==> src/rtl/usb_tx_pkg.sv <==
// Shared definitions for the USB transmit path: FSM states, field lengths
// and CRC16 constants used by both the transmitter and the receiver.
package usb_tx_pkg;

  typedef enum logic [2:0] {
    IDLE,
    SYNC,
    PID,
    DATA,
    CRC,
    EOP
  } tx_state_t;

  localparam int SYNC_BITS  = 8;
  localparam int PID_BITS   = 8;
  localparam int DATA_BITS  = 64;
  localparam int CRC_BITS   = 16;
  localparam int EOP_CYCLES = 3;

  // Wide enough to count the longest field (DATA_BITS - 1)
  localparam int CNT_W = 7;

  localparam logic [15:0] CRC16_POLY = 16'h8005;
  localparam logic [15:0] CRC16_INIT = 16'hFFFF;

endpackage

==> src/rtl/crc16_serial.sv <==
// Bit-serial CRC16 (poly 0x8005), MSB-side feedback. Shared between the
// transmitter and the receiver.
module crc16_serial
  import usb_tx_pkg::*;
(
  input  logic        clk,
  input  logic        rst,
  input  logic        init,
  input  logic        en,
  input  logic        bit_in,
  output logic [15:0] crc
);

  logic [15:0] r_crc;
  logic        w_fb;

  assign w_fb = r_crc[15] ^ bit_in;
  assign crc  = r_crc;

  always_ff @(posedge clk or posedge rst) begin
    if (rst) begin
      r_crc <= CRC16_INIT;
    end else if (init) begin
      r_crc <= CRC16_INIT;
    end else if (en) begin
      r_crc <= {r_crc[14:0], 1'b0} ^ (w_fb ? CRC16_POLY : 16'h0000);
    end
  end

endmodule

==> src/rtl/send_data.sv <==
// USB packet serializer: emits SYNC, PID, 64-bit payload and CRC16 as an NRZ
// bit stream, then drives EOP. Stalls on the stuffer's pause in DATA/CRC.
module send_data
  import usb_tx_pkg::*;
(
  input  logic        clk,
  input  logic        rst,
  input  logic        t_data_start,
  input  logic [3:0]  pid,
  input  logic [63:0] data,
  input  logic        pause,
  output logic        bit_out,
  output logic        bit_valid,
  output logic        en_stuff_L,
  output logic        se0,
  output logic        busy,
  output logic        finish
);

  tx_state_t        r_state;
  tx_state_t        w_state_nxt;
  logic [CNT_W-1:0] r_cnt;
  logic [CNT_W-1:0] w_cnt_nxt;
  logic [3:0]       r_pid;
  logic [63:0]      r_data;
  logic [15:0]      w_crc;
  logic             w_accept;
  logic             w_stuff;
  logic             w_hold;
  logic             w_crc_en;

  function automatic logic is_last(input logic [CNT_W-1:0] cnt, input int len);
    return cnt == CNT_W'(len - 1);
  endfunction

  assign w_accept = (r_state == IDLE) && t_data_start;
  assign w_stuff  = (r_state == DATA) || (r_state == CRC);
  assign w_hold   = w_stuff && pause;
  assign w_crc_en = (r_state == DATA) && !pause;

  crc16_serial u_crc (
    .clk    (clk),
    .rst    (rst),
    .init   (w_accept),
    .en     (w_crc_en),
    .bit_in (r_data[r_cnt[5:0]]),
    .crc    (w_crc)
  );

  always_comb begin
    w_state_nxt = r_state;
    w_cnt_nxt   = r_cnt + 1'b1;
    case (r_state)
      IDLE: begin
        w_cnt_nxt = '0;
        if (t_data_start) w_state_nxt = SYNC;
      end
      SYNC: begin
        if (is_last(r_cnt, SYNC_BITS)) begin
          w_state_nxt = PID;
          w_cnt_nxt   = '0;
        end
      end
      PID: begin
        if (is_last(r_cnt, PID_BITS)) begin
          w_state_nxt = DATA;
          w_cnt_nxt   = '0;
        end
      end
      DATA: begin
        if (w_hold) begin
          w_cnt_nxt = r_cnt;
        end else if (is_last(r_cnt, DATA_BITS)) begin
          w_state_nxt = CRC;
          w_cnt_nxt   = '0;
        end
      end
      CRC: begin
        if (w_hold) begin
          w_cnt_nxt = r_cnt;
        end else if (is_last(r_cnt, CRC_BITS)) begin
          w_state_nxt = EOP;
          w_cnt_nxt   = '0;
        end
      end
      EOP: begin
        if (is_last(r_cnt, EOP_CYCLES)) begin
          w_state_nxt = IDLE;
          w_cnt_nxt   = '0;
        end
      end
      default: begin
        w_state_nxt = IDLE;
        w_cnt_nxt   = '0;
      end
    endcase
  end

  // Captured pid/data are only written on start accept, so they stay stable mid-packet
  always_ff @(posedge clk or posedge rst) begin
    if (rst) begin
      r_state <= IDLE;
      r_cnt   <= '0;
      r_pid   <= '0;
      r_data  <= '0;
    end else begin
      r_state <= w_state_nxt;
      r_cnt   <= w_cnt_nxt;
      if (w_accept) begin
        r_pid  <= pid;
        r_data <= data;
      end
    end
  end

  always_comb begin
    bit_out    = 1'b0;
    bit_valid  = 1'b0;
    en_stuff_L = 1'b1;
    se0        = 1'b0;
    finish     = 1'b0;
    busy       = (r_state != IDLE);
    case (r_state)
      SYNC: begin
        bit_out   = is_last(r_cnt, SYNC_BITS);
        bit_valid = 1'b1;
      end
      PID: begin
        bit_out   = r_cnt[2] ? ~r_pid[r_cnt[1:0]] : r_pid[r_cnt[1:0]];
        bit_valid = 1'b1;
      end
      DATA: begin
        bit_out    = r_data[r_cnt[5:0]];
        bit_valid  = !pause;
        en_stuff_L = 1'b0;
      end
      CRC: begin
        // ~cnt selects bit 15-cnt: complemented CRC, MSB first
        bit_out    = ~w_crc[~r_cnt[3:0]];
        bit_valid  = !pause;
        en_stuff_L = 1'b0;
      end
      EOP: begin
        se0    = !is_last(r_cnt, EOP_CYCLES);
        finish = is_last(r_cnt, EOP_CYCLES);
      end
      default: ;
    endcase
  end

endmodule

==> config.mk <==
export PLATFORM = ihp-sg13g2
export DESIGN_NAME = send_data
export DESIGN_NICKNAME = d
export VERILOG_FILES = /design/src/rtl/usb_tx_pkg.sv /design/src/rtl/crc16_serial.sv /design/src/rtl/send_data.sv
export SDC_FILE = /design/constraint.sdc
export NUM_CORES = 1
export LEC_CHECK = 0
export BUFFER_PORTS_ARGS = -buffer_cell sg13g2_buf_2
export CAP_MARGIN = 10
export CORE_MARGIN = 20
export CORE_UTILIZATION = 57
export CTS_CLUSTER_DIAMETER = 80
export DETAILED_ROUTE_END_ITERATION = 10
export GPL_TIMING_DRIVEN = 1
export PLACE_DENSITY = 0.81
export RECOVER_POWER = 100
export SKIP_CTS_REPAIR_TIMING = 1
export SYNTH_ARGS = -nofsm -noshare
export SYNTH_HDL_FRONTEND = slang
export SYNTH_SLANG_ARGS = --single-unit
==> constraint.sdc <==
create_clock -name clk -period 2.7 [get_ports clk]
set_clock_uncertainty 0.1 [all_clocks]
set_input_delay 0.54 -clock clk [delete_from_list [all_inputs] [get_ports clk]]
set_output_delay 0.54 -clock clk [all_outputs]
set_load 0.05 [all_outputs]
After elaboration in Yosys (flattened, before gate mapping)
Cells that the tools add are included.
Widths: inputs -> output; s select.
{ "totals": {"reg_bits": 94, "latchBits": 0, "ram_bits": 0, "romBits": 0, "inputBits": 72, "output_inout_bits": 6, "word_cells": 75, "n_memories": 0} }
{ "classes": {"add_sub_neg": 1, "mul": 0, "div": 0, "magnitude_cmp": 3, "eq_ne": 17, "n_shift": 0, "mux": 31, "bitwise": 5, "reduce_logical": 13} }
{ "ops": {"columns": ["operator", "count"], "rows": [
  ["$mux 16", 3],
  ["$mux 7", 6],
  ["$pmux 7 s4", 1],
  ["$mux 3", 8],
  ["$pmux 3 s6", 1],
  ["$xor 16x16->16", 1],
  ["$ne 2x2->1 const B", 6],
  ["$reduce_and 8->1", 1],
  ["$add 7x1->7 const B", 1],
  ["$eq 7x2->1 const B", 1],
  ["$eq 7x3->1 const B", 1],
  ["$eq 7x4->1 const B", 1],
  ["$eq 7x6->1 const B", 1],
  ["$lt 6x7->1 const B", 1],
  ["$mux 1", 7],
  ["$bmux 1 s6", 1],
  ["$eq 3x2->1 const B", 2],
  ["$eq 3x3->1 const B", 2],
  ["$lt 4x5->1 const B", 1],
  ["$bmux 1 s4", 1],
  ["$ne 2x1->1 const B", 2],
  ["$not 4->4", 1],
  ["$pmux 1 s4", 1],
  ["$reduce_or 2->1", 2],
  ["13 further kinds", 17]
]} }

Longest topological paths before layout
Gate-level depths: netlist of run 1.
{ "logic_depth": {"ltp_word": 7, "mapped_depth": 8, "ltp_nobuf": 6} }

Modules after synthesis
Synthesis of run 1 repeated with hierarchy kept, for this count alone.
{ "unflattened": {"cells_unflattened": 407, "area_unflattened_um2": 8864.9} }
{ "modules_own_cells": {"columns": ["mod", "n_inst", "cells_each", "area_each_um2", "seq_area_each_um2"], "rows": [
  ["send_data", 1, 318, 7460.6, 3821.1],
  ["crc16_serial", 1, 89, 1404.3, 783.8]
]} }

Worst setup path after synthesis of run 1
OpenSTA, ideal clock, no wires.
{ "synth_path": {"path_kind": "register to output", "from": "register r_cnt[1]", "to": "output bit_out", "t_arrival_ps": 1364, "slack_ps": 696, "stages_incl_launch_ff": 9, "path_buffers": 2, "path_cell_list": "dfrbpq_1 > buf_16 > buf_16 > mux2_2 > mux4_1 > mux4_1 > nand2b_1 > nand3_1 > a22oi_1"} }
{ "synth_via": {"elab_chain_cells": 5, "word_cells_on_any_way": 12} }
{ "synth_lines": {"columns": ["element", "line_no", "rtl"], "rows": [
  ["from (decl)", "send_data.sv:22", "logic [CNT_W-1:0] r_cnt;"],
  ["from (signal assigned)", "send_data.sv:108", "r_cnt <= w_cnt_nxt;"],
  ["branches (longest 4 deep; another with $bmux 1 s6)", null, null],
  ["$pmux 1 s4 *", "send_data.sv:123", "case (r_state)"],
  ["to (decl)", "send_data.sv:12", "output logic bit_out,"]
]} }
Mark *: on every way between the ends. The select of a mux whose other input is x is not followed.

Worst setup path in the final report of run 1
{ "layout_path": {"from": "register r_cnt[0]", "to": "output bit_out"} }
The elaborated chain is that of the path after synthesis.

==> impl_metrics.yaml, run 1 <==
run_status:
  status: "complete, but fails checks"
  violations: "fanout limit"
critical_path:
  crit_fanout: 6
  cp_data_arrival_time_ns: 1.90
  crit_path_cell_trace: "buf_2 -> mux4_1 -> mux2_2 -> a22oi_1 -> nand4_1 -> nand3_1 -> a22oi_1 -> buf_2"
  r2r_setup_slack_ns: 0.76
  crit_required_ns: 2.06
  slowest_stage: "dfrbpq_1"
  crit_buf_inv: 2
  path_class: "reg -> out"
  crit_path_end_kind: "output pin"
  critical-path-top-delay-family: "multiplexers"
  slowest_delay_ns: 0.27
  crit_path_start_kind: "flop"
cells_and_area:
  final_cell_mix: "dfrbpq_1, mux2_1, buf_2, buf_1, nand3_1"
  syn_to_final_growth_pct: 11.0
  final_net_count: 595
  drive_above_1_share_pct: 19.7
  antenna_cells: 0
  fill_cells: 669
  mostFrequentLayoutCell: "dfrbpq_1"
clock_network:
  clock-root-buffer: "buf_4"
  cts.sinks: 94
  cts_tree: "built"
  numCtsBuffers: 17
  path_clk_slew_ns: 0.04
  cts_buffer_depth: 2
  clock_latency_ns: 0.34
  h-tree-depth: 4
synthesis:
  synthSimpleGateAreaFrac_pct: 9.19
  synth_comb_area_leader: "multiplexers"
  synth_top_cells_by_area: "dfrbpq_1, mux2_1, mux4_1"
  yosysWarnings: 1
  ys_ff_latch: 94
  synth.area.mux_share_pct: 26.4
  synth_area_leader_cell: "dfrbpq_1"
  synth_top_area_share_pct: 51.0
  synth_xor_area_share_pct: 1.13
  synth.avg_cell_area_um2: 22.2
  synth_compound_area_share_pct: 5.39
  synth_cell_types: 34
  synthCells: 406
  syn_area_mm2: 0.00902
  yosysSeqAreaShare_pct: 51.0
  ys.flop_type: "dfrbpq_1"
  synthesis.nets: 478
sta:
  relSlewSlack_pct: 87.3
  drv_slew: 0
  maxClockFrequency_mhz: 394
  worst_pin_slew_ns: 0.317
  hold_viol_final: 0
  setup_viol: 0
  tns_ns: 0
  post-route-period-util_pct: 94.0
  drv_fanout: 1
  fin_crit_ns: 2.54
  rsz0062_at_grt: "false"
global_route:
  grt_pass1_vias: 3723
  grt_max_degree: 17
  grt_usage_pct: 8.00
  grt_pass1_wl_um: 25300
  antenna_found_initial: 0
  overflow: 0
routing:
  routed_wl_um: 16200
  wl_per_cell_um: 31.1
  drt-metal2-wl_um: 8750
  drc: 0
  drtAntennaViolNets: 0
  dr_wl_metal4_um: 393
  routed_via_density: 6.60
  wl_metal3_um: 7100
  num_vias: 3451
  drt_iter0_markers: 147
  firstDrtPassIters: 4
power:
  power.density_mw_per_mm2: 568
  finalPower_w: 0.00569
  ir_drop_mv: 7.27
  leakage_nw: 396
floorplan:
  floorplan.initialDensity_pct: 59.5
  die-area_mm2: 0.0275
  nWellTaps: 0
  io_pins: 78
  dieWidth_um: 166
  die_h_um: 166
  coreArea_mm2: 0.0152
  rows: 32
placed_design:
  place_hpwl_um: 12900
  gp_congestion: 0.535
  portBuffers: 77
hold_path:
  timing.hold.worst.class: "reg -> reg"
flow_run:
  max-cap-violations: 0
## metal layers
layer   track usage [%]  vias to the layer above  part of all wire [%]
Metal1                -                     1803                     -
Metal2             20.2                     1575                    54
Metal3             12.6                       73                    44
Metal4           0.0812                        0                   2.4
Metal5                0                        -                     0
## sequential cells by signal, summed over array words and instances (netlist names)
register,count
r_data,64
u_crc.crc,16
r_cnt,7
r_state,3
r_pid,4
## per-stage QoR
| stage | area [µm²] | hold WS [ns] | setup slack [ns] | std cells | util [%] |
|---|---|---|---|---|---|
| floorplan | 9020 | 0.176 | 0.231 | 406 | - |
| global placement | 9630 | 0.192 | 0.541 | 504 | 63.5 |
| detailed placement | 9630 | 0.202 | 0.475 | 504 | 63.5 |
| CTS | 10000 | 0.214 | 0.0777 | 523 | 66.2 |
| global route | 10000 | 0.226 | 0.00712 | 523 | 66.1 |
| finish | 10000 | 0.209 | 0.162 | 523 | 66.1 |
## area by class of cell
| class | instances | area, µm² | share of cell area (%) |
|---|---|---|---|
| clock inverter | 2 | 10.9 | 0.109 |
| timing repair buffer | 130 | 1090 | 10.8 |
| multi-input combinational | 256 | 3790 | 37.8 |
| sequential | 94 | 4600 | 46.0 |
| clock buffer | 17 | 392 | 3.91 |
| inverter | 24 | 134 | 1.34 |
## worst paths after layout
check,start,endpoint,cells past startpoint
max,r_cnt[0]$_DFFE_PP0P_,bit_out,8
min,u_crc.crc[5]$_DFFE_PP1P_,u_crc.crc[5]$_DFFE_PP1P_,2
max reg2reg,r_state[2]$_DFFE_PP0P_,r_data[63]$_DFFE_PP0P_,6
min reg2reg,u_crc.crc[5]$_DFFE_PP1P_,u_crc.crc[5]$_DFFE_PP1P_,2
max in group asynchronous,rst,r_data[10]$_DFFE_PP0P_,5
min in group asynchronous,rst,r_data[60]$_DFFE_PP0P_,2
## synth_stat cells, types with 3 or more instances
cell and number:
a21o_1 5, a21oi_1 10, a221oi_1 3, a22oi_1 4, and2_1 5, and3_1 3, buf_1 7, buf_16 4
buf_2 16, buf_8 4, dfrbpq_1 94, inv_1 22, mux2_1 89, mux2_2 4, mux4_1 18, nand2_1 9
nand2b_1 3, nand3_1 31, nand4_1 5, nor2_1 12, nor2b_1 4, nor3_1 9, o21ai_1 27, xnor2_1 4
xor2_1 3
## cell families after synthesis
kind of cell,after synthesis
buffers and inverters,56
multiplexers,111
AND/OR/NAND/NOR,89
XOR/XNOR,7
flip-flops,94
AO/OA/AOI/OAI,49
## power by group
part | switching [W] | internal (W)
sequential | 0.000299 | 0.00272
combinational | 0.000807 | 0.00108
clock | 0.000333 | 0.000449
## worst reg2reg max path, stage by stage, from the launching register on
cell      delay [ns]
dfrbpq_1        0.24
nor3_1          0.30
nand2_1         0.37
buf_1           0.24
buf_1           0.20
buf_1           0.20
mux2_1          0.18
Power figures use the tool's default switching activity.
==> inputs of run 2 (changes only) <==
MAX_ROUTING_LAYER = Metal4   (was not set)
SETUP_SLACK_MARGIN = 0.4   (was not set)
==> impl_metrics.yaml, run 2 (same netlist as run 1, synthesis figures left out) <==
routing:
  drtAntennaViolNets: 0
  num_vias: 3508
  routed_wl_um: 16000
  wl_per_cell_um: 29.9
  drc: 0
  firstDrtPassIters: 4
  wl_metal3_um: 6830
  dr_wl_metal4_um: 652
  highest_layer: "Metal4"
  drt_iter0_markers: 169
  drt-metal2-wl_um: 8480
  routed_via_density: 6.57
sta:
  post-route-period-util_pct: 88.0
  worst_pin_slew_ns: 0.346
  fin_crit_ns: 2.38
  setup_viol: 0
  rsz0062_at_grt: "true"
  hold_viol_final: 0
  maxClockFrequency_mhz: 421
  drv_fanout: 1
  relSlewSlack_pct: 86.2
  drv_slew: 0
  tns_ns: 0
global_route:
  antenna_found_initial: 0
  grt_pass1_vias: 3733
  grt_max_degree: 17
  overflow: 0
  grt_usage_pct: 10.9
  grt_pass1_wl_um: 25100
cells_and_area:
  drive_above_1_share_pct: 20.2
  top_register: "r_data"
  syn_to_final_growth_pct: 12.6
  antenna_cells: 0
  stdcell_count: 534
  mostFrequentLayoutCell: "dfrbpq_1"
  largest_register_ffs: 64
  final_net_count: 606
  final_cell_mix: "dfrbpq_1, mux2_1, buf_2, buf_1, nand3_1"
critical_path:
  crit_fanout: 6
  reg2reg_to: "r_state[2]$_DFFE_PP0P_"
  reg2reg_from: "r_cnt[0]$_DFFE_PP0P_"
  crit_path_cell_trace: "buf_8 -> buf_1 -> mux4_1 -> mux4_1 -> nand3_1 -> a22oi_1 -> buf_8"
  slowest_delay_ns: 0.30
  crit_required_ns: 2.06
  slowest_stage: "dfrbpq_1"
  crit_path_end_kind: "output pin"
  crit_path_start_kind: "flop"
  r2r_setup_slack_ns: 0.73
  path_class: "reg -> out"
  worst-r2r-cell-count: 9
  cp_data_arrival_time_ns: 1.74
floorplan:
  dieWidth_um: 166
  coreArea_mm2: 0.0152
  nWellTaps: 0
  die-area_mm2: 0.0275
  floorplan.initialDensity_pct: 59.5
  rows: 32
  io_pins: 78
  die_h_um: 166
clock_network:
  cts_buffer_depth: 2
  clock-root-buffer: "buf_4"
  cts.sinks: 94
  numCtsBuffers: 17
  clock_latency_ns: 0.33
  h-tree-depth: 4
  cts_tree: "built"
  path_clk_slew_ns: 0.04
placed_design:
  place_hpwl_um: 12500
  portBuffers: 77
  gp_congestion: 0.656
  dp.cells: 504
hold_path:
  whs_path_depth: 2
  timing.hold.worst.class: "reg -> reg"
  whs_endpoint: "u_crc.crc[8]$_DFFE_PP1P_"
  holdCritStartpoint: "u_crc.crc[8]$_DFFE_PP1P_"
power:
  power.density_mw_per_mm2: 567
  ir_drop_mv: 4.48
  leakage_nw: 387
run_status:
  violations: "fanout limit"
  status: "complete, but fails checks"
flow_run:
  max-cap-violations: 0
## run 2: changes by cell type in the layout (fill, tap and decap cells not counted), sizes merged
cell and delta:
buf +11
## run 2: layout make-up
type	instances	area, µm²
multi-input combinational	256	3780
timing repair buffer	141	1230
fill	683	4990
clock inverter	2	10.9
inverter	24	136
sequential	94	4610
clock buffer	17	392
## run 2: metrics by stage
| step | util (%) | setup slack (ns) | power, W | area, µm² | hold slack, ns |
|---|---|---|---|---|---|
| floorplan | - | 0.696 | 0.00458 | 9020 | 0.176 |
| global placement | 63.6 | 0.483 | 0.00485 | 9630 | 0.196 |
| detailed placement | 63.6 | 0.424 | 0.00490 | 9630 | 0.206 |
| CTS | 66.2 | 0.0501 | 0.00569 | 10000 | 0.216 |
| global route | 67.1 | 0.192 | 0.00602 | 10200 | 0.229 |
| finish | 67.1 | 0.324 | 0.00576 | 10200 | 0.212 |
## run 2: worst max-delay path by stage
| stage | end | from | cells past startpoint |
|---|---|---|---|
| 2_1_floorplan | bit_out | r_cnt[1]$_DFFE_PP0P_ | 8 |
| 3_3_place_gp | bit_out | r_cnt[1]$_DFFE_PP0P_ | 8 |
| 3_5_place_dp | bit_out | r_cnt[1]$_DFFE_PP0P_ | 8 |
| 4_1_cts | bit_out | r_cnt[0]$_DFFE_PP0P_ | 7 |
| 5_1_grt | bit_out | r_cnt[0]$_DFFE_PP0P_ | 7 |
| 6_report | bit_out | r_cnt[0]$_DFFE_PP0P_ | 7 |
## run 2: worst max-delay path: cells and delay by family (launching register included)
family / cells / cell delay (ns)
mux: 2 / 0.48
buf+inv: 3 / 0.47
flops: 1 / 0.30
compound gates: 1 / 0.10
simple gates: 1 / 0.05
## run 2: power by group
part / internal (W) / switching [W] / total [W]
registers: 0.00272 / 0.000277 / 0.00300
logic: 0.00117 / 0.000831 / 0.00200
clock network: 0.000448 / 0.000318 / 0.000767
## run 2: metal layers
| layer | vias to the layer above | global-route usage (%) |
|---|---|---|
| Metal4 | 0 | 0.0974 |
| Metal5 | - | - |
| Metal2 | 1571 | 19.7 |
| Metal3 | 113 | 12.4 |
| Metal1 | 1824 | - |
==> inputs of run 3 (changes only) <==
ABC_AREA = 1   (was not set)
PLACE_DENSITY = 0.82   (was 0.81)
==> impl_metrics.yaml, run 3 <==
critical_path:
  crit_top_cell: "buf_1"
  slowest_stage: "dfrbpq_2"
  crit_fanout: 8
  crit_buf_inv: 15
  critical-path-top-delay-family: "buffers and inverters"
  crit_path_start_kind: "flop"
  cp_data_arrival_time_ns: 2.55
  slowest_delay_ns: 0.21
  crit_required_ns: 2.83
  r2r_setup_slack_ns: 0.28
  path_class: "reg -> reg"
  crit_path_end_kind: "flop"
power:
  ir_drop_mv: 7.53
  power.density_mw_per_mm2: 553
  leakage_nw: 364
  finalPower_w: 0.00571
routing:
  routed_via_density: 6.27
  drt_iter0_markers: 331
  num_vias: 4132
  drc: 0
  firstDrtPassIters: 5
  wl_per_cell_um: 26.7
  routed_wl_um: 17600
  drtAntennaViolNets: 0
sta:
  hold_viol_final: 0
  fin_crit_ns: 2.42
  maxClockFrequency_mhz: 413
  drv_fanout: 1
  post-route-period-util_pct: 89.7
  tns_ns: 0
  worst_pin_slew_ns: 0.440
  setup_viol: 0
  rsz0062_at_grt: "true"
  drv_slew: 0
  layout_setup_ws_ns: 0.278
  relSlewSlack_pct: 82.4
synthesis:
  yosysWarnings: 1
  syn_area_mm2: 0.00875
  synth_area_leader_cell: "dfrbpq_1"
  synth_top_area_share_pct: 52.6
  yosysSeqAreaShare_pct: 52.6
  synth_compound_area_share_pct: 7.88
  ys.flop_type: "dfrbpq_1"
  synthSimpleGateAreaFrac_pct: 20.5
  ys_ff_latch: 94
  synth_top_cells_by_area: "dfrbpq_1, mux2_1, nand2_1"
  yosysMostFrequentCell: "dfrbpq_1"
  synthCells: 512
  synthesis.nets: 584
  synth.avg_cell_area_um2: 17.1
  synth.area.mux_share_pct: 11.8
  synth_cell_types: 30
  ys_top_cells_by_count: "dfrbpq_1, nand2_1, mux2_1"
  synth_xor_area_share_pct: 0.166
  synth_comb_area_leader: "simple AND/OR/NAND/NOR gates"
cells_and_area:
  syn_to_final_growth_pct: 17.9
  top_register: "r_data"
  largest_register_ffs: 64
  drive_above_1_share_pct: 19.1
  antenna_cells: 0
  fin_util_pct: 69.2
  mostFrequentLayoutCell: "dfrbpq_1"
  stdcell_count: 659
  final_cell_mix: "dfrbpq_1, nand2_1, buf_2, buf_1, mux2_1"
  final_net_count: 731
placed_design:
  gp_congestion: 0.662
  portBuffers: 77
  place_hpwl_um: 13100
  post-place-ws_ns: 0.557
  dp.cells: 610
floorplan:
  io_pins: 78
  floorplan.initialDensity_pct: 58.7
  die_h_um: 164
  coreArea_mm2: 0.0149
  nWellTaps: 0
  dieWidth_um: 164
  die-area_mm2: 0.0269
  rows: 32
flow_run:
  max-cap-violations: 0
global_route:
  grt_usage_pct: 12.0
  grt_pass1_wl_um: 26100
  antenna_found_initial: 0
  overflow: 0
  grt_max_degree: 17
  grt_pass1_vias: 4073
run_status:
  status: "complete, but fails checks"
  violations: "fanout limit"
clock_network:
  cts.sinks: 94
  numCtsBuffers: 17
  h-tree-depth: 4
  clock-root-buffer: "buf_4"
  clock_latency_ns: 0.34
  cts_buffer_depth: 2
  cts_tree: "built"
  path_clk_slew_ns: 0.04
hold_path:
  timing.hold.worst.class: "reg -> reg"
run 3: cell type report:
type,count,area (µm²)
Sequential cell,94,4610
Fill cell,669,4600
Multi-Input combinational cell,341,3540
Timing Repair Buffer,154,1450
Clock buffer,17,392
Inverter,51,327
Clock inverter,2,10.9
run 3: stage by stage:
| stage | hold slack, ns | area, µm² |
|---|---|---|
| 6_report | 0.190 | 10300 |
| 5_1_grt | 0.206 | 10300 |
| 4_1_cts | 0.194 | 9880 |
| 3_5_place_dp | 0.184 | 9470 |
| 3_3_place_gp | 0.177 | 9470 |
| 2_1_floorplan | 0.168 | 8760 |
run 3: report_power, final:
part	switching, W	internal, W
Combinational	0.000993	0.000960
Sequential	0.000248	0.00272
Clock	0.000335	0.000449
run 3: logic make-up (layout without fill, tap and decap cells):
group                     count (synthesis)  in the layout
and+or+nand+nor                         210            210
DFF                                      94             94
buffers and inverters                    77            224
AOI/OAI and AO/OA                        73             73
muxes                                    57             57
xor gates and xnor gates                  1              1
run 3: path summary, 6_finish.rpt:
| kind | start | to | cells past startpoint |
|---|---|---|---|
| setup / recovery | r_cnt[1]$_DFFE_PP0P_ | u_crc.crc[2]$_DFFE_PP1P_ | 26 |
| hold / removal | u_crc.crc[7]$_DFFE_PP1P_ | u_crc.crc[7]$_DFFE_PP1P_ | 2 |
| setup reg to reg | r_cnt[1]$_DFFE_PP0P_ | u_crc.crc[2]$_DFFE_PP1P_ | 26 |
| hold reg to reg | u_crc.crc[7]$_DFFE_PP1P_ | u_crc.crc[7]$_DFFE_PP1P_ | 2 |
| max in group asynchronous | rst | r_data[15]$_DFFE_PP0P_ | 5 |
| min in group asynchronous | rst | r_data[9]$_DFFE_PP0P_ | 2 |
run 3: worst reg2reg max path, delay by kind of cell (launching register included):
family / cells / stage delay [ns]
AND/OR/NAND/NOR: 11 / 0.86
flip-flops: 1 / 0.21
buffers and inverters: 15 / 1.12
run 3: metal layers:
layer   track usage, %  wire, µm
Metal2            21.9      8960
Metal4          0.0171      1030
Metal5               -         0
Metal3            13.5      7620
